[config.mk]
export PLATFORM = asap7
export DESIGN_NAME = evm_ballot_ctrl
export DESIGN_NICKNAME = d
export VERILOG_FILES = /design/src/rtl/evm_pkg.sv /design/src/rtl/evm_down_timer.sv /design/src/rtl/evm_ballot_ctrl.sv
export SDC_FILE = /design/constraint.sdc
export NUM_CORES = 1
export LEC_CHECK = 0
export BUFFER_PORTS_ARGS = -buffer_cell BUFx2_ASAP7_75t_R
export CAP_MARGIN = 20
export CORE_MARGIN = 1
export CORE_UTILIZATION = 40
export CORNER = WC
export DETAILED_ROUTE_END_ITERATION = 8
export PLACE_DENSITY_LB_ADDON = 0.2
export SYNTH_ARGS = -nofsm -noshare
export SYNTH_HDL_FRONTEND = slang
export SYNTH_SLANG_ARGS = --single-unit
export TNS_END_PERCENT = 100
[constraint.sdc]
# times in ps, capacitances in fF
create_clock -name clk -period 1230 [get_ports clk]
set_input_delay 0 -clock clk [delete_from_list [all_inputs] [get_ports clk]]
set_output_delay 0 -clock clk [all_outputs]
set_load 0.5 [all_outputs]
[src/rtl/evm_pkg.sv]
// Shared constants and state encoding for the EVM ballot sequencer.
package evm_pkg;

    localparam int         NUM_CAND_DEF = 4;
    localparam int         CNT_W_DEF    = 16;
    localparam logic [3:0] PASSKEY_DEF  = 4'b1010;

    typedef enum logic [2:0] {
        ST_CLOSED   = 3'd0,
        ST_IDLE     = 3'd1,
        ST_WAIT_REL = 3'd2,
        ST_ARMED    = 3'd3,
        ST_ACK      = 3'd4,
        ST_RESULT   = 3'd5
    } evm_state_t;

endpackage

[src/rtl/evm_down_timer.sv]
// Loadable down-counter shared by the ballot timeout and the vote-ack hold.
module evm_down_timer #(
    parameter int W = 10
) (
    input  logic         clk,
    input  logic         rst,
    input  logic         load_i,
    input  logic [W-1:0] load_val_i,
    input  logic         en_i,
    output logic         zero_o
);

    logic [W-1:0] cnt_q;

    // High on the cycle whose enabled step takes the count to zero.
    assign zero_o = en_i && !load_i && (cnt_q == W'(1));

    always_ff @(posedge clk) begin
        if (rst) begin
            cnt_q <= '0;
        end else if (load_i) begin
            cnt_q <= load_val_i;
        end else if (en_i && (cnt_q != '0)) begin
            cnt_q <= cnt_q - W'(1);
        end
    end

endmodule

[src/rtl/evm_ballot_ctrl.sv]
// Polling-session sequencer: passkey open/close, one ballot per voter, one-hot vote strobe.
module evm_ballot_ctrl
    import evm_pkg::*;
#(
    parameter int         NUM_CAND    = NUM_CAND_DEF,
    parameter logic [3:0] PASSKEY     = PASSKEY_DEF,
    parameter int         TIMEOUT_CYC = 1000,
    parameter int         ACK_CYC     = 8,
    parameter int         CNT_W       = CNT_W_DEF
) (
    input  logic                clk,
    input  logic                rst,
    input  logic                poll_open_req,
    input  logic                poll_close_req,
    input  logic [3:0]          passkey,
    input  logic                ballot_issue,
    input  logic [NUM_CAND-1:0] vote_btn,
    output logic [NUM_CAND-1:0] vote_pulse,
    output logic                ballot_ready,
    output logic                cast_ack,
    output logic                err_multi,
    output logic                timeout_err,
    output logic                result_enable,
    output logic [CNT_W-1:0]    voter_count
);

    localparam int TMR_MAX = (TIMEOUT_CYC > ACK_CYC) ? TIMEOUT_CYC : ACK_CYC;
    localparam int TMR_W   = $clog2(TMR_MAX + 1);

    evm_state_t          state_q, state_d;
    logic                tmr_load, tmr_en, tmr_zero;
    logic [TMR_W-1:0]    tmr_val;
    logic [NUM_CAND-1:0] pulse_d, pulse_q;
    logic [CNT_W-1:0]    count_d, count_q;
    logic                multi_d, multi_q, tout_d, tout_q;
    logic                ready_q, ack_q, result_q;
    logic                auth, btn_none, btn_onehot, count_full;

    assign auth       = (passkey == PASSKEY);
    assign btn_none   = (vote_btn == '0);
    assign btn_onehot = !btn_none && ((vote_btn & (vote_btn - NUM_CAND'(1))) == '0);
    assign count_full = (count_q == '1);

    evm_down_timer #(.W(TMR_W)) u_timer (
        .clk        (clk),
        .rst        (rst),
        .load_i     (tmr_load),
        .load_val_i (tmr_val),
        .en_i       (tmr_en),
        .zero_o     (tmr_zero)
    );

    always_comb begin
        state_d  = state_q;
        tmr_load = 1'b0;
        tmr_val  = '0;
        tmr_en   = 1'b0;
        pulse_d  = '0;
        count_d  = count_q;
        multi_d  = 1'b0;
        tout_d   = 1'b0;
        case (state_q)
            ST_CLOSED: begin
                if (poll_open_req && auth) state_d = ST_IDLE;
            end
            ST_IDLE: begin
                if (poll_close_req && auth) begin
                    state_d = ST_RESULT;
                end else if (ballot_issue && !count_full) begin
                    state_d  = ST_WAIT_REL;
                    tmr_load = 1'b1;
                    tmr_val  = TMR_W'(TIMEOUT_CYC);
                end
            end
            // A button still held from the previous voter must be released first.
            ST_WAIT_REL: begin
                tmr_en = 1'b1;
                if (tmr_zero) begin
                    state_d = ST_IDLE;
                    tout_d  = 1'b1;
                end else if (btn_none) begin
                    state_d = ST_ARMED;
                end
            end
            // A valid single vote beats a coincident timeout.
            ST_ARMED: begin
                tmr_en = 1'b1;
                if (btn_onehot) begin
                    state_d  = ST_ACK;
                    pulse_d  = vote_btn;
                    count_d  = count_q + CNT_W'(1);
                    tmr_load = 1'b1;
                    tmr_val  = TMR_W'(ACK_CYC);
                end else begin
                    multi_d = !btn_none;
                    if (tmr_zero) begin
                        state_d = ST_IDLE;
                        tout_d  = 1'b1;
                    end
                end
            end
            ST_ACK: begin
                tmr_en = 1'b1;
                if (tmr_zero) state_d = ST_IDLE;
            end
            ST_RESULT: state_d = ST_RESULT;
            default:   state_d = ST_CLOSED;
        endcase
    end

    always_ff @(posedge clk) begin
        if (rst) begin
            state_q  <= ST_CLOSED;
            pulse_q  <= '0;
            count_q  <= '0;
            multi_q  <= 1'b0;
            tout_q   <= 1'b0;
            ready_q  <= 1'b0;
            ack_q    <= 1'b0;
            result_q <= 1'b0;
        end else begin
            state_q  <= state_d;
            pulse_q  <= pulse_d;
            count_q  <= count_d;
            multi_q  <= multi_d;
            tout_q   <= tout_d;
            ready_q  <= (state_d == ST_ARMED);
            ack_q    <= (state_d == ST_ACK);
            result_q <= (state_d == ST_RESULT);
        end
    end

    assign vote_pulse    = pulse_q;
    assign ballot_ready  = ready_q;
    assign cast_ack      = ack_q;
    assign err_multi     = multi_q;
    assign timeout_err   = tout_q;
    assign result_enable = result_q;
    assign voter_count   = count_q;

endmodule

# Word-level counts from Yosys, hierarchy flattened

Cells that the tools add are included.

Bits in registers: 38
Bits of input ports: 13
Output and inout port bits: 25
Word-level logic and storage cells: 67

Add/sub/neg operators: 3
Equality and inequality tests: 11
Mux-type cells: 22
Bitwise gates (word level): 3
Reductions and logical operators: 19

Operators with widths:

| kind                                                                   | count |
|---|---|
| 10-bit two-way mux                                                     | 4 |
| 3-bit two-way mux                                                      | 7 |
| 10-bit case mux with 2 select lines                                    | 1 |
| 3-bit case mux with 6 select lines                                     | 1 |
| 16-bit by 1-bit adder with 16-bit output, second input constant        | 1 |
| 16-bit equality test, second input constant                            | 1 |
| 3-bit equality test, second input constant                             | 4 |
| 10-bit by 1-bit equality test with 1-bit output, second input constant | 1 |
| 10-bit nonzero test                                                    | 1 |
| 10-bit by 1-bit subtractor with 10-bit output, second input constant   | 1 |
| 3-bit by 2-bit equality test with 1-bit output, second input constant  | 3 |
| 3-bit OR reduction                                                     | 3 |
| 4-bit logical NOT                                                      | 2 |
| 1-bit logical AND                                                      | 7 |
| 1-bit two-way mux                                                      | 6 |
| 4-bit AND                                                              | 1 |
| 4-bit equality test, second input constant                             | 1 |
| 4-bit two-way mux                                                      | 1 |
| 1-bit case mux with 2 select lines                                     | 2 |
| 4-bit by 1-bit subtractor with 4-bit output, second input constant     | 1 |
| 3-bit by 1-bit equality test with 1-bit output, second input constant  | 1 |
| 1-bit logical NOT                                                      | 3 |
| 3-bit logical NOT                                                      | 1 |
| 1-bit inverter                                                         | 2 |
| 2 further kinds                                                        | 2 |

# Depth between registers and ports, before layout

Gate-level depths: netlist (run 1).

Depth after elaboration: 13
Gate-level depth with buffers: 8
Depth with buffers taken out: 6

# Hierarchy

From an unflattened synthesis (run 1), not the netlist that was laid out.

Cells, all modules: 265
Area total of the unflattened synthesis: 33.082 um2

By module, submodules not included:

| module          | instances | cells an instance | area each (um2) | seq. area each (um2) |
|---|---|---|---|---|
| evm_ballot_ctrl | 1         | 185               | 22.614          | 8.165 |
| evm_down_timer  | 1         | 80                | 10.468          | 2.916 |

# Least setup slack after synthesis (run 1)

Ideal clock, no wire load.

Path kind: register to register
Start: reg count_q[0], in the netlist voter_count[0]
End: reg u_timer.cnt_q[0]
Setup time: 28.3 ps
Data arrival time: 457.5 ps
Data required time: 1201.7 ps
Setup slack: 744.2 ps
Stages on the path, launching flop included: 8
Buffers on the path: 1
Period minus slack after synthesis: 485.8 ps
Cell sequence: DFFHQNx1 -> OR4x1 -> OR5x1 -> BUFx3 -> OA21x2 -> NAND2x2 -> AND3x1 -> OA21x2

Word-level cells in the longest chain between the ends: 7
Elaborated cells on any way between the ends: 8
Those cells by class: eq/ne: 1; mux: 4; reduce/logical: 3

RTL lines:

| element                                                         | RTL line               | RTL |
|---|---|---|
| start: declaration                                              | evm_ballot_ctrl.sv:34  | `logic [CNT_W-1:0] count_d, count_q;` |
| start signal: assignment                                        | evm_ballot_ctrl.sv:124 | `count_q <= count_d;` |
| 16-bit equality test *                                          | evm_ballot_ctrl.sv:42  | `assign count_full = (count_q == '1);` |
| 1-bit logical NOT *                                             | evm_ballot_ctrl.sv:69  | `end else if (ballot_issue && !count_full) begin` |
| 1-bit logical AND *                                             | evm_ballot_ctrl.sv:69  |  |
| 1-bit two-way mux *                                             | evm_ballot_ctrl.sv:69  |  |
| 1-bit two-way mux *                                             | evm_ballot_ctrl.sv:67  | `if (poll_close_req && auth) begin` |
| 1-bit case mux with 2 select lines *                            | evm_ballot_ctrl.sv:62  | `case (state_q)` |
| 10-bit two-way mux / 2-bit nonzero test (equally long branches) | n/a                    |  |
| end signal: assignment                                          | evm_down_timer.sv:22   | `cnt_q <= load_val_i;` |
| end signal: assignment                                          | evm_down_timer.sv:24   | `cnt_q <= cnt_q - W'(1);` |
| end: declaration                                                | evm_down_timer.sv:13   | `logic [W-1:0] cnt_q;` |

Every way passes the cells marked *; elsewhere a longest branch is shown, timed or not.
A chain may end at the register's enable or synchronous reset.

# Worst setup path after layout (run 1)

Ends and elaborated chain as after synthesis.

==> results of run 1 <==
-- placed cells by master (no fill, tap or decap), types with 2 or more instances in the layout --
master / netlist / final
AND3x1: 20 / 20
OAI21x1: 6 / 6
BUFx2: 7 / 61
XNOR2x2: 14 / 14
DFFHQNx1: 38 / 38
AND5x1: 2 / 2
NAND2x1: 10 / 10
AND4x1: 4 / 4
NAND3x1: 2 / 2
OA21x2: 8 / 8
OA211x2: 3 / 3
BUFx10: 0 / 2
OR4x1: 10 / 10
OR5x1: 4 / 4
AO32x1: 2 / 2
AO21x1: 3 / 3
INVx1: 36 / 36
OR2x2: 5 / 5
OR3x1: 6 / 6
AND2x2: 23 / 23
AOI21x1: 8 / 8
NOR2x1: 10 / 10
-- where the power goes --
part | internal [mW] | switching (mW)
combinational | 0.00167 | 0.00170
clock | 0.00888 | 0.00960
sequential | 0.0287 | 0.000104
total | 0.0393 | 0.0114
-- area by class of cell --
cell class	instances	area share [%]
clock inverter	1	0.212
tap	60	5.08
clock buffer	7	2.24
timing repair buffer	56	11.8
multi-input combinational	144	43.9
sequential	38	32.1
inverter	36	4.57
-- synthesized netlist by cell type, drive strengths merged (3+ instances only) --
cell type	n	area (um^2)
INV	36	1.57
OR5	4	0.467
XNOR2	14	2.25
AOI21	8	0.933
OR2	5	0.437
OA211	3	0.350
NAND2	11	1.02
BUF	8	0.598
AND2	23	2.01
AND4	4	0.408
OR3	6	0.525
DFFHQN	38	11.1
OAI21	6	0.700
OA21	8	0.816
AO21	3	0.262
OR4	10	1.02
NOR2	10	0.875
AND3	20	1.75
-- state kept, by name, summed over array words and instances (netlist names) --
name and flops:
ballot_ready 1, cast_ack 1, err_multi 1, result_enable 1, state_q 3, timeout_err 1
u_timer.cnt_q 10, vote_pulse 4, voter_count 16
-- per-stage QoR --
stage | std cells | worst slack [ps]
CTS | 340 | 703
floorplan | 226 | 744
global route | 342 | 683
global placement | 316 | 721
finish | 342 | 706
detailed placement | 316 | 715
-- worst paths after layout --
check | from | endpoint | slack (ps) | cells past startpoint
max reg2reg | voter_count[0] | u_timer.cnt_q[0] | 706 | 6
min | ballot_issue | u_timer.cnt_q[9] | 3 | 4
min reg2reg | voter_count[9] | voter_count[10] | 104 | 2
max | voter_count[0] | u_timer.cnt_q[0] | 706 | 6
-- logic make-up after synthesis --
kind of cell | synth area share (%)
AO/OA/AOI/OAI | 12.9
buffers and inverters | 7.65
AND/OR/NAND/NOR | 32.5
XOR/XNOR | 7.91
flip-flops | 39.0
-- tightest hold or removal path, delay by kind of cell --
kind / cells / cell delay, ps
AO/OA/AOI/OAI: 2 / 51
buffers and inverters: 1 / 24
AND/OR/NAND/NOR: 1 / 34
-- repair_timing --
| action | in CTS | in global routing |
|---|---|---|
| hold buffers | 16 | 2 |
| gates resized for setup | 0 | 0 |
| hold endpoints to repair | 12 | 2 |
-- routing by layer --
layer  vias up  GRT usage, %  wire length, um
M7           -             0                0
M6           0             0                0
M5           0          2.11               15
M4          18          2.22               33
M3          79          10.8              229
M2        1057          13.0              209
M1         859             -                -
==> summary.md, run 1 <==
| Metric | Value |
|---|---|
| Status | finished, final reports clean |
| Die Area | ~110 um^2 |
| Final instance area | roughly 34 um^2 |
| CP Data Required Time | about 1300 ps |
| DRC viols | 0 |
| GP Congestion | 0.531 |
| Leakage | 499 nW |
| Chip width | approximately 10 um |
| CTS tree | done |
| CTS root buffer | BUFx2 |
| Post-synthesis net count | between 200 and 250 |
| Worst-Margin Slew | about 180 ps |
| Synth async-reset ratio | 0% |
| Final hold slack | 3.48 ps |
| Worst Path Buf+Inv | 0 |
| Clock-pin transition on the worst setup and hold timing paths | about 57 ps |
| CP endpoint kind | flip-flop |
| Clk sink count | 38 |
| Fin nets | between 200 and 300 |
| Startpoint type of the worst setup path | flip-flop |
| Wire length per cell | roughly 1.4 um |
| Netlist cell types | 26 |
| FF+latch area | between 10 and 15 um^2 |
| Postcts setup bufs | 0 |
| Crit share post-route | between 40% and 50% |
| # rows | 30 |
| Area Growth Syn to Fin | 21.4% |
| Post-Route Utilization | between 50% and 60% |
| RSZ-0062 raised after global routing | false |
| Pwr dens | roughly 1500 nW/um^2 |
| Vias | 2013 |
| CP top delay family | simple AND/OR/NAND/NOR gates |
| Antenna-violating nets left | 0 |
| Antenna diodes | 0 |
| Top_reg_cell synth | DFFHQNx1 |
| DR vias/cell | about 6 |
| Grt total ovfl | 0 |
| Synth warn | 1 |
| Setup TNS Final | 0 ps |
| DRT Pass-1 Iters | 3 |
| H-Tree Level Count | 2 |
| Final Hold Viols | 0 |
| Worst vdd ir | roughly 470 uV |
| IO buf count | 37 |
| Design Power | 0.0512 mW |
| Fmax | ~1900 MHz |
| Dpl cell area | 32.3 um^2 |
| Setup Skew | 7.54 ps |
| First-pass GRT wire length | around 830 um |
| 1st-iter DRT viols | just over 40 |
| Total wire length | roughly 490 um |
| Crit-path cells | OR4x1, OR5x1, OA21x2, NAND2x2, AND3x1, OA21x2 |
| Worst skew pair latency | around 79 ps |
| Max-cap viol count | 0 |
| Setup-failing EPs final | 0 |
| Core ar. | 67.8 um^2 |
| All-Layer GR Usage | between 5 and 6% |
| Min-Delay Path Class | primary input to flip-flop |
| Cells after Synth | 226 |
| Area of the mapped netlist | between 20 and 30 um^2 |
| Multi-input gate area | around 15 um^2 |
| Largest net degree at the start of global routing | 28 |
| DPL Wire Length | 350 um |
| IO Pins | 38 |
| Fraction of layout cells with a size suffix above 1 | a little over two fifths |
| Yosys reg bits | 38 |
| Slew Limit Fails | 0 |
| Initial core utilization | approximately two fifths |
| Number of global-route vias before repair | 1881 |
| Largest fanout on the critical path | 8 |
| Longest Clk Path Bufs | 2 |
| Seq/Total Area, Yosys | around two fifths |
| Kind of critical path | flip-flop to flip-flop |
| Syn avg cell area | about 0.13 um^2 |
| TritonCTS buffer count | 5 |
| Max transition margin | 43.5% |
| CP most frequent cell | OA21x2 |
| Crit path DAT | 584 ps |
| Die span in y | about 10 um |
| Critical-path top delay cell | OR5x1 |
| Min Tclk post-route | between 500 and 600 ps |
| Fillers | around 350 |
| Slowest cell delay on critical path | between 100 and 150 ps |
(Power assumes the default switching activity.)
==> inputs of run 2 (changes only) <==
==> constraint.sdc (replaced) <==
# times in ps, capacitances in fF
create_clock -name clk -period 475 [get_ports clk]
set_input_delay 0 -clock clk [delete_from_list [all_inputs] [get_ports clk]]
set_output_delay 0 -clock clk [all_outputs]
set_load 0.5 [all_outputs]
==> run 2 against run 1 <==
Net effect: worst setup slack worse by 690 ps; clock skew up 2.8 ps; worst hold slack better by 1.9 ps; combinational power up 140%; wire length grew 0.82%; final area grew 1.6%; sequential share of layout area shrank 0.51 points; die area stayed put; utilization up 0.82 points; largest power group unchanged; highest routed layer unchanged.
==> summary.md, run 2 (synthesis results as in run 1) <==
| Metric | Value |
|---|---|
| Wire length per cell | 1.40 um |
| Most frequent cells in the layout | BUFx2, DFFHQNx1, INVx1 |
| Slew Limit Fails | 0 |
| Hold Buf Count CTS | 15 |
| Slowest cell delay on critical path | roughly 92 ps |
| Min-Delay Path Class | primary input to flip-flop |
| DRC viols | 0 |
| Final hold slack | around 5.4 ps |
| Fillers | approximately 380 |
| Reg2reg path depth | 6 |
| Number of global-route vias before repair | 1914 |
| Grt total ovfl | 0 |
| Setup-failing EPs final | 0 |
| IO buf count | 37 |
| Largest fanout on the critical path | 7 |
| DRT Pass-1 Iters | 2 |
| Fraction of layout cells with a size suffix above 1 | 44.0% |
| Vias | a little over 2000 |
| Hold Path Stages | 4 |
| Setup Skew | ~10 ps |
| Pwr dens | approximately 3600 nW/um^2 |
| Core ar. | between 60 and 70 um^2 |
| Fin nets | 303 |
| Clock-pin transition on the worst setup and hold timing paths | between 50 and 60 ps |
| Critical-path top delay cell | DFFHQNx1 |
| WL M2 | 226 um |
| Worst skew pair latency | around 80 ps |
| GP Congestion | ~0.52 |
| M4 wire length | ~36 um |
| Worst vdd ir | 1140 uV |
| Largest net degree at the start of global routing | 23 |
| TritonCTS buffer count | 5 |
| CP most frequent cell | OR5x1 |
| Min Tclk post-route | approximately 450 ps |
| CP endpoint kind | flip-flop |
| Total wire length | around 490 um |
| Leakage | approximately 510 nW |
| Crit share post-route | a little over nine tenths |
| Max-cap viol count | 0 |
| Die span in y | roughly 10 um |
| First-pass GRT wire length | about 850 um |
| Max reg flops | 16 |
| Fmax | around 2200 MHz |
| Startpoint type of the worst setup path | flip-flop |
| # rows | 30 |
| Die Area | about 110 um^2 |
| Worst-Margin Slew | around 180 ps |
| Status | finished, final reports clean |
| Max transition margin | between 40% and 50% |
| RSZ-0062 raised after global routing | false |
| Initial core utilization | between 40% and 50% |
| Post-CTS Resized | 0 |
| Final Hold Viols | 0 |
| H-Tree Level Count | 2 |
| IO Pins | 38 |
| CTS tree | done |
| Antenna-violating nets left | 0 |
| Longest Clk Path Bufs | 2 |
| Most common cell after layout, fill and taps aside | BUFx2 |
| Kind of critical path | flip-flop to flip-flop |
| DPL Wire Length | ~360 um |
| Design Power | ~0.13 mW |
| Area Growth Syn to Fin | 23.4% |
| Chip width | 10.4 um |
| Antenna diodes | 0 |
| DR vias/cell | 5.74 |
| All-Layer GR Usage | approximately 5.9% |
| Postcts setup bufs | 0 |
| CTS root buffer | BUFx2 |
| CP Data Required Time | 534 ps |
| Clk sink count | 38 |
| Crit path DAT | just over 500 ps |
| M3 wire len | about 220 um |
| Crit-path cells | OR4x1, OR5x1, BUFx2, OR5x1, XNOR2x2, AND2x2 |
| 1st-iter DRT viols | 22 |
run 2: layer usage:
| layer | global-route usage (%) | part of all wire [%] | vias to the layer above |
|---|---|---|---|
| M1 | - | - | 877 |
| M2 | 14.2 | 46 | 1042 |
| M3 | 10.6 | 44 | 80 |
| M4 | 2.40 | 7.3 | 17 |
| M5 | 1.84 | 2.6 | 0 |
| M6 | 0 | 0 | 0 |
| M7 | 0 | 0 | - |
run 2: path summary, 6_finish.rpt:
check,start,endpoint,slack (ps)
setup / recovery,voter_count[3],voter_count[12],20
hold / removal,vote_btn[3],vote_pulse[3],5
setup reg to reg,voter_count[3],voter_count[12],20
hold reg to reg,voter_count[9],voter_count[10],103
run 2: power breakdown:
part / internal (mW) / switching (mW)
combinational: 0.00427 / 0.00440
clock: 0.0181 / 0.0249
sequential: 0.0743 / 0.000227
run 2: stage by stage:
stage / setup WS [ps] / setup TNS (ps) / cell area (um^2) / utilization (%) / cells
after detailed placement: 30.8 / 0 / 33.1 / 48.8 / 327
after global routing: 9.08 / 0 / 35.0 / 51.7 / 351
after floorplan: -10.8 / -37.3 / 28.4 / - / 226
final: 20.1 / 0 / 35.0 / 51.7 / 351
after CTS: 20.9 / 0 / 34.9 / 51.5 / 350
after global placement: 34.5 / 0 / 33.1 / 48.8 / 327
run 2: cell type report:
type                            count  area [um^2]  share of cell area (%)
Timing Repair Buffer               65         4.74                    13.5
Sequential cell                    38         11.1                    31.6
Inverter                           36         1.57                    4.50
Clock buffer                        7        0.642                    1.83
Clock inverter                      1        0.102                   0.291
Tap cell                           60         1.75                    5.00
Multi-Input combinational cell    144         15.1                    43.2
run 2: worst max-delay path: cells and delay by family (launching register included):
kind	cells	cell delay, ps
simple gates	4	249
flops	1	92
buf+inv	1	46
xor+xnor	1	46
==> inputs of run 3 (changes only) <==
--- a/config.mk
+++ b/config.mk
@@ -10,6 +10,7 @@
 export CORE_MARGIN = 1
 export CORE_UTILIZATION = 40
 export CORNER = WC
+export CTS_BUF_LIST = BUFx8_ASAP7_75t_R
 export DETAILED_ROUTE_END_ITERATION = 8
 export PLACE_DENSITY_LB_ADDON = 0.2
 export SYNTH_ARGS = -nofsm -noshare
==> run 3 against run 2 <==
Net effect: non-clock buffer count decreased by 6; global-route usage barely moved; worst setup slack better by 14 ps; wire length down 0.41%; via count fell by 1.0%; combinational power decreased by 3.6%; cell count shrank 1.7%.
==> summary.md, run 3 (synthesis results as in run 1) <==
| Metric | Value |
|---|---|
| IO buf count | 37 |
| Initial core utilization | 41.9% |
| Pwr dens | approximately 4000 nW/um^2 |
| Combinational group share of total power | between 6 and 7% |
| Fmax | between 2000 and 2500 MHz |
| H-Tree Level Count | 2 |
| First-pass GRT wire length | ~840 um |
| Leakage | 509 nW |
| Antenna-violating nets left | 0 |
| DRT Pass-1 Iters | 2 |
| Fin nets | a little under 300 |
| Most frequent cells in the layout | BUFx2, DFFHQNx1, INVx1 |
| 1st-iter DRT viols | 19 |
| Worst-Margin Slew | 181 ps |
| Grt total ovfl | 0 |
| Status | finished, final reports clean |
| Largest fanout on the critical path | 7 |
| Clk sink count | 38 |
| GP Congestion | between 0.5 and 0.6 |
| Max transition margin | between 40% and 50% |
| IO Pins | 38 |
| CP most frequent cell | OR5x1 |
| DRC viols | 0 |
| Total wire length | roughly 490 um |
| Hold Buf Count CTS | 9 |
| Min Tclk post-route | around 440 ps |
| Post-CTS Resized | 0 |
| RSZ-0062 raised after global routing | false |
| Net Sw Frac | between 20% and 30% |
| CTS root buffer | BUFx8 |
| Max-cap viol count | 0 |
| # rows | 30 |
| Worst vdd ir | 1760 uV |
| Die span in y | 10.4 um |
| Final Hold Viols | 0 |
| Wire length per cell | around 1.4 um |
| CTS tree | done |
| Crit share post-route | 92.8% |
| Clock-pin transition on the worst setup and hold timing paths | 24 ps |
| Setup Skew | slightly below 5 ps |
| Internal power | 0.109 mW |
| Most common cell after layout, fill and taps aside | BUFx2 |
| DPL Wire Length | between 300 and 400 um |
| Number of global-route vias before repair | roughly 1900 |
| Startpoint type of the worst setup path | flip-flop |
| Chip width | approximately 10 um |
| CP endpoint kind | flip-flop |
| Critical-path top delay cell | DFFHQNx1 |
| CP Data Required Time | between 500 and 600 ps |
| Setup-failing EPs final | 0 |
| Kind of critical path | flip-flop to flip-flop |
| Reg power frac | 53.8% |
| TritonCTS buffer count | 5 |
| Slowest cell delay on critical path | ~81 ps |
| Area Growth Syn to Fin | 23.0% |
| Clock Power Share | around two fifths |
| All-Layer GR Usage | 5.93% |
| Longest Clk Path Bufs | 2 |
| Setup TNS Final | 0 ps |
| Worst skew pair latency | 69 ps |
| Slew Limit Fails | 0 |
| Die Area | roughly 110 um^2 |
| Design Power | roughly 0.14 mW |
| Antenna diodes | 0 |
| Postcts setup bufs | 0 |
| Crit-path cells | OR4x1, OR5x1, BUFx2, OR5x1, XNOR2x2, AND2x2 |
| Min-Delay Path Class | primary input to flip-flop |
| Vias | around 2000 |
| Fraction of layout cells with a size suffix above 1 | between 40% and 50% |
| DR vias/cell | about 5.8 |
| P_sw | between 0.03 and 0.04 mW |
| Max reg flops | 16 |
| Core ar. | approximately 68 um^2 |
| Post-Route Utilization | approximately 52% |
| Largest net degree at the start of global routing | 23 |
| Crit path DAT | 490 ps |
## run 3: cell count changes in the layout (fill, tap and decap cells not counted), sizes merged
cell  before  now
BUF       72   64
INV       37   39
## run 3: layout make-up
class                   instances  area, um^2
multi-input cells             144        15.1
clock inverters                 3       0.204
well taps                      60        1.75
inverters                      36        1.57
repair buffers                 59        4.30
flip-flops and latches         38        11.1
clock buffers                   5       0.875
fillers                       379        32.9
## run 3: metal layers
layer	GRT usage, %	vias to the layer above	wire, um
M2	14.1	1035	228
M4	2.40	16	34
M3	10.4	79	212
M6	0	0	0
M7	0	-	0
M1	-	865	-
M5	2.19	0	15
## run 3: power by group through the flow
stage	sequential (mW)	clock, mW	combinational (mW)
after floorplan	0.0779	0	0.00521
after global placement	0.0779	0	0.00762
after detailed placement	0.0779	0	0.00762
after CTS	0.0754	0.0568	0.00865
after global routing	0.0753	0.0594	0.00928
final	0.0753	0.0558	0.00874
## run 3: metrics by stage
stage                     instance area [um^2]  setup slack [ps]  hold WS [ps]  instances
after floorplan                           28.4             -10.8          11.0        226
after global placement                    33.1              34.5          45.4        327
after detailed placement                  33.1              30.8          45.6        327
after CTS                                 34.8              33.8         0.196        344
after global routing                      34.9              21.9          1.71        345
final                                     34.9              34.1          1.58        345
## run 3: critical path, delay by kind of cell, from the launching register on
kind / cells / cell delay [ps]
buffers and inverters: 1 / 46
xor gates and xnor gates: 1 / 46
and+or+nand+nor: 4 / 249
DFF: 1 / 81
## run 3: final timing paths
kind / start / cells past startpoint / slack, ps / end
setup reg to reg: voter_count[3] / 6 / 34 / voter_count[12]
setup / recovery: voter_count[3] / 6 / 34 / voter_count[12]
hold reg to reg: voter_count[9] / 2 / 104 / voter_count[10]
hold / removal: vote_btn[3] / 3 / 2 / vote_pulse[3]
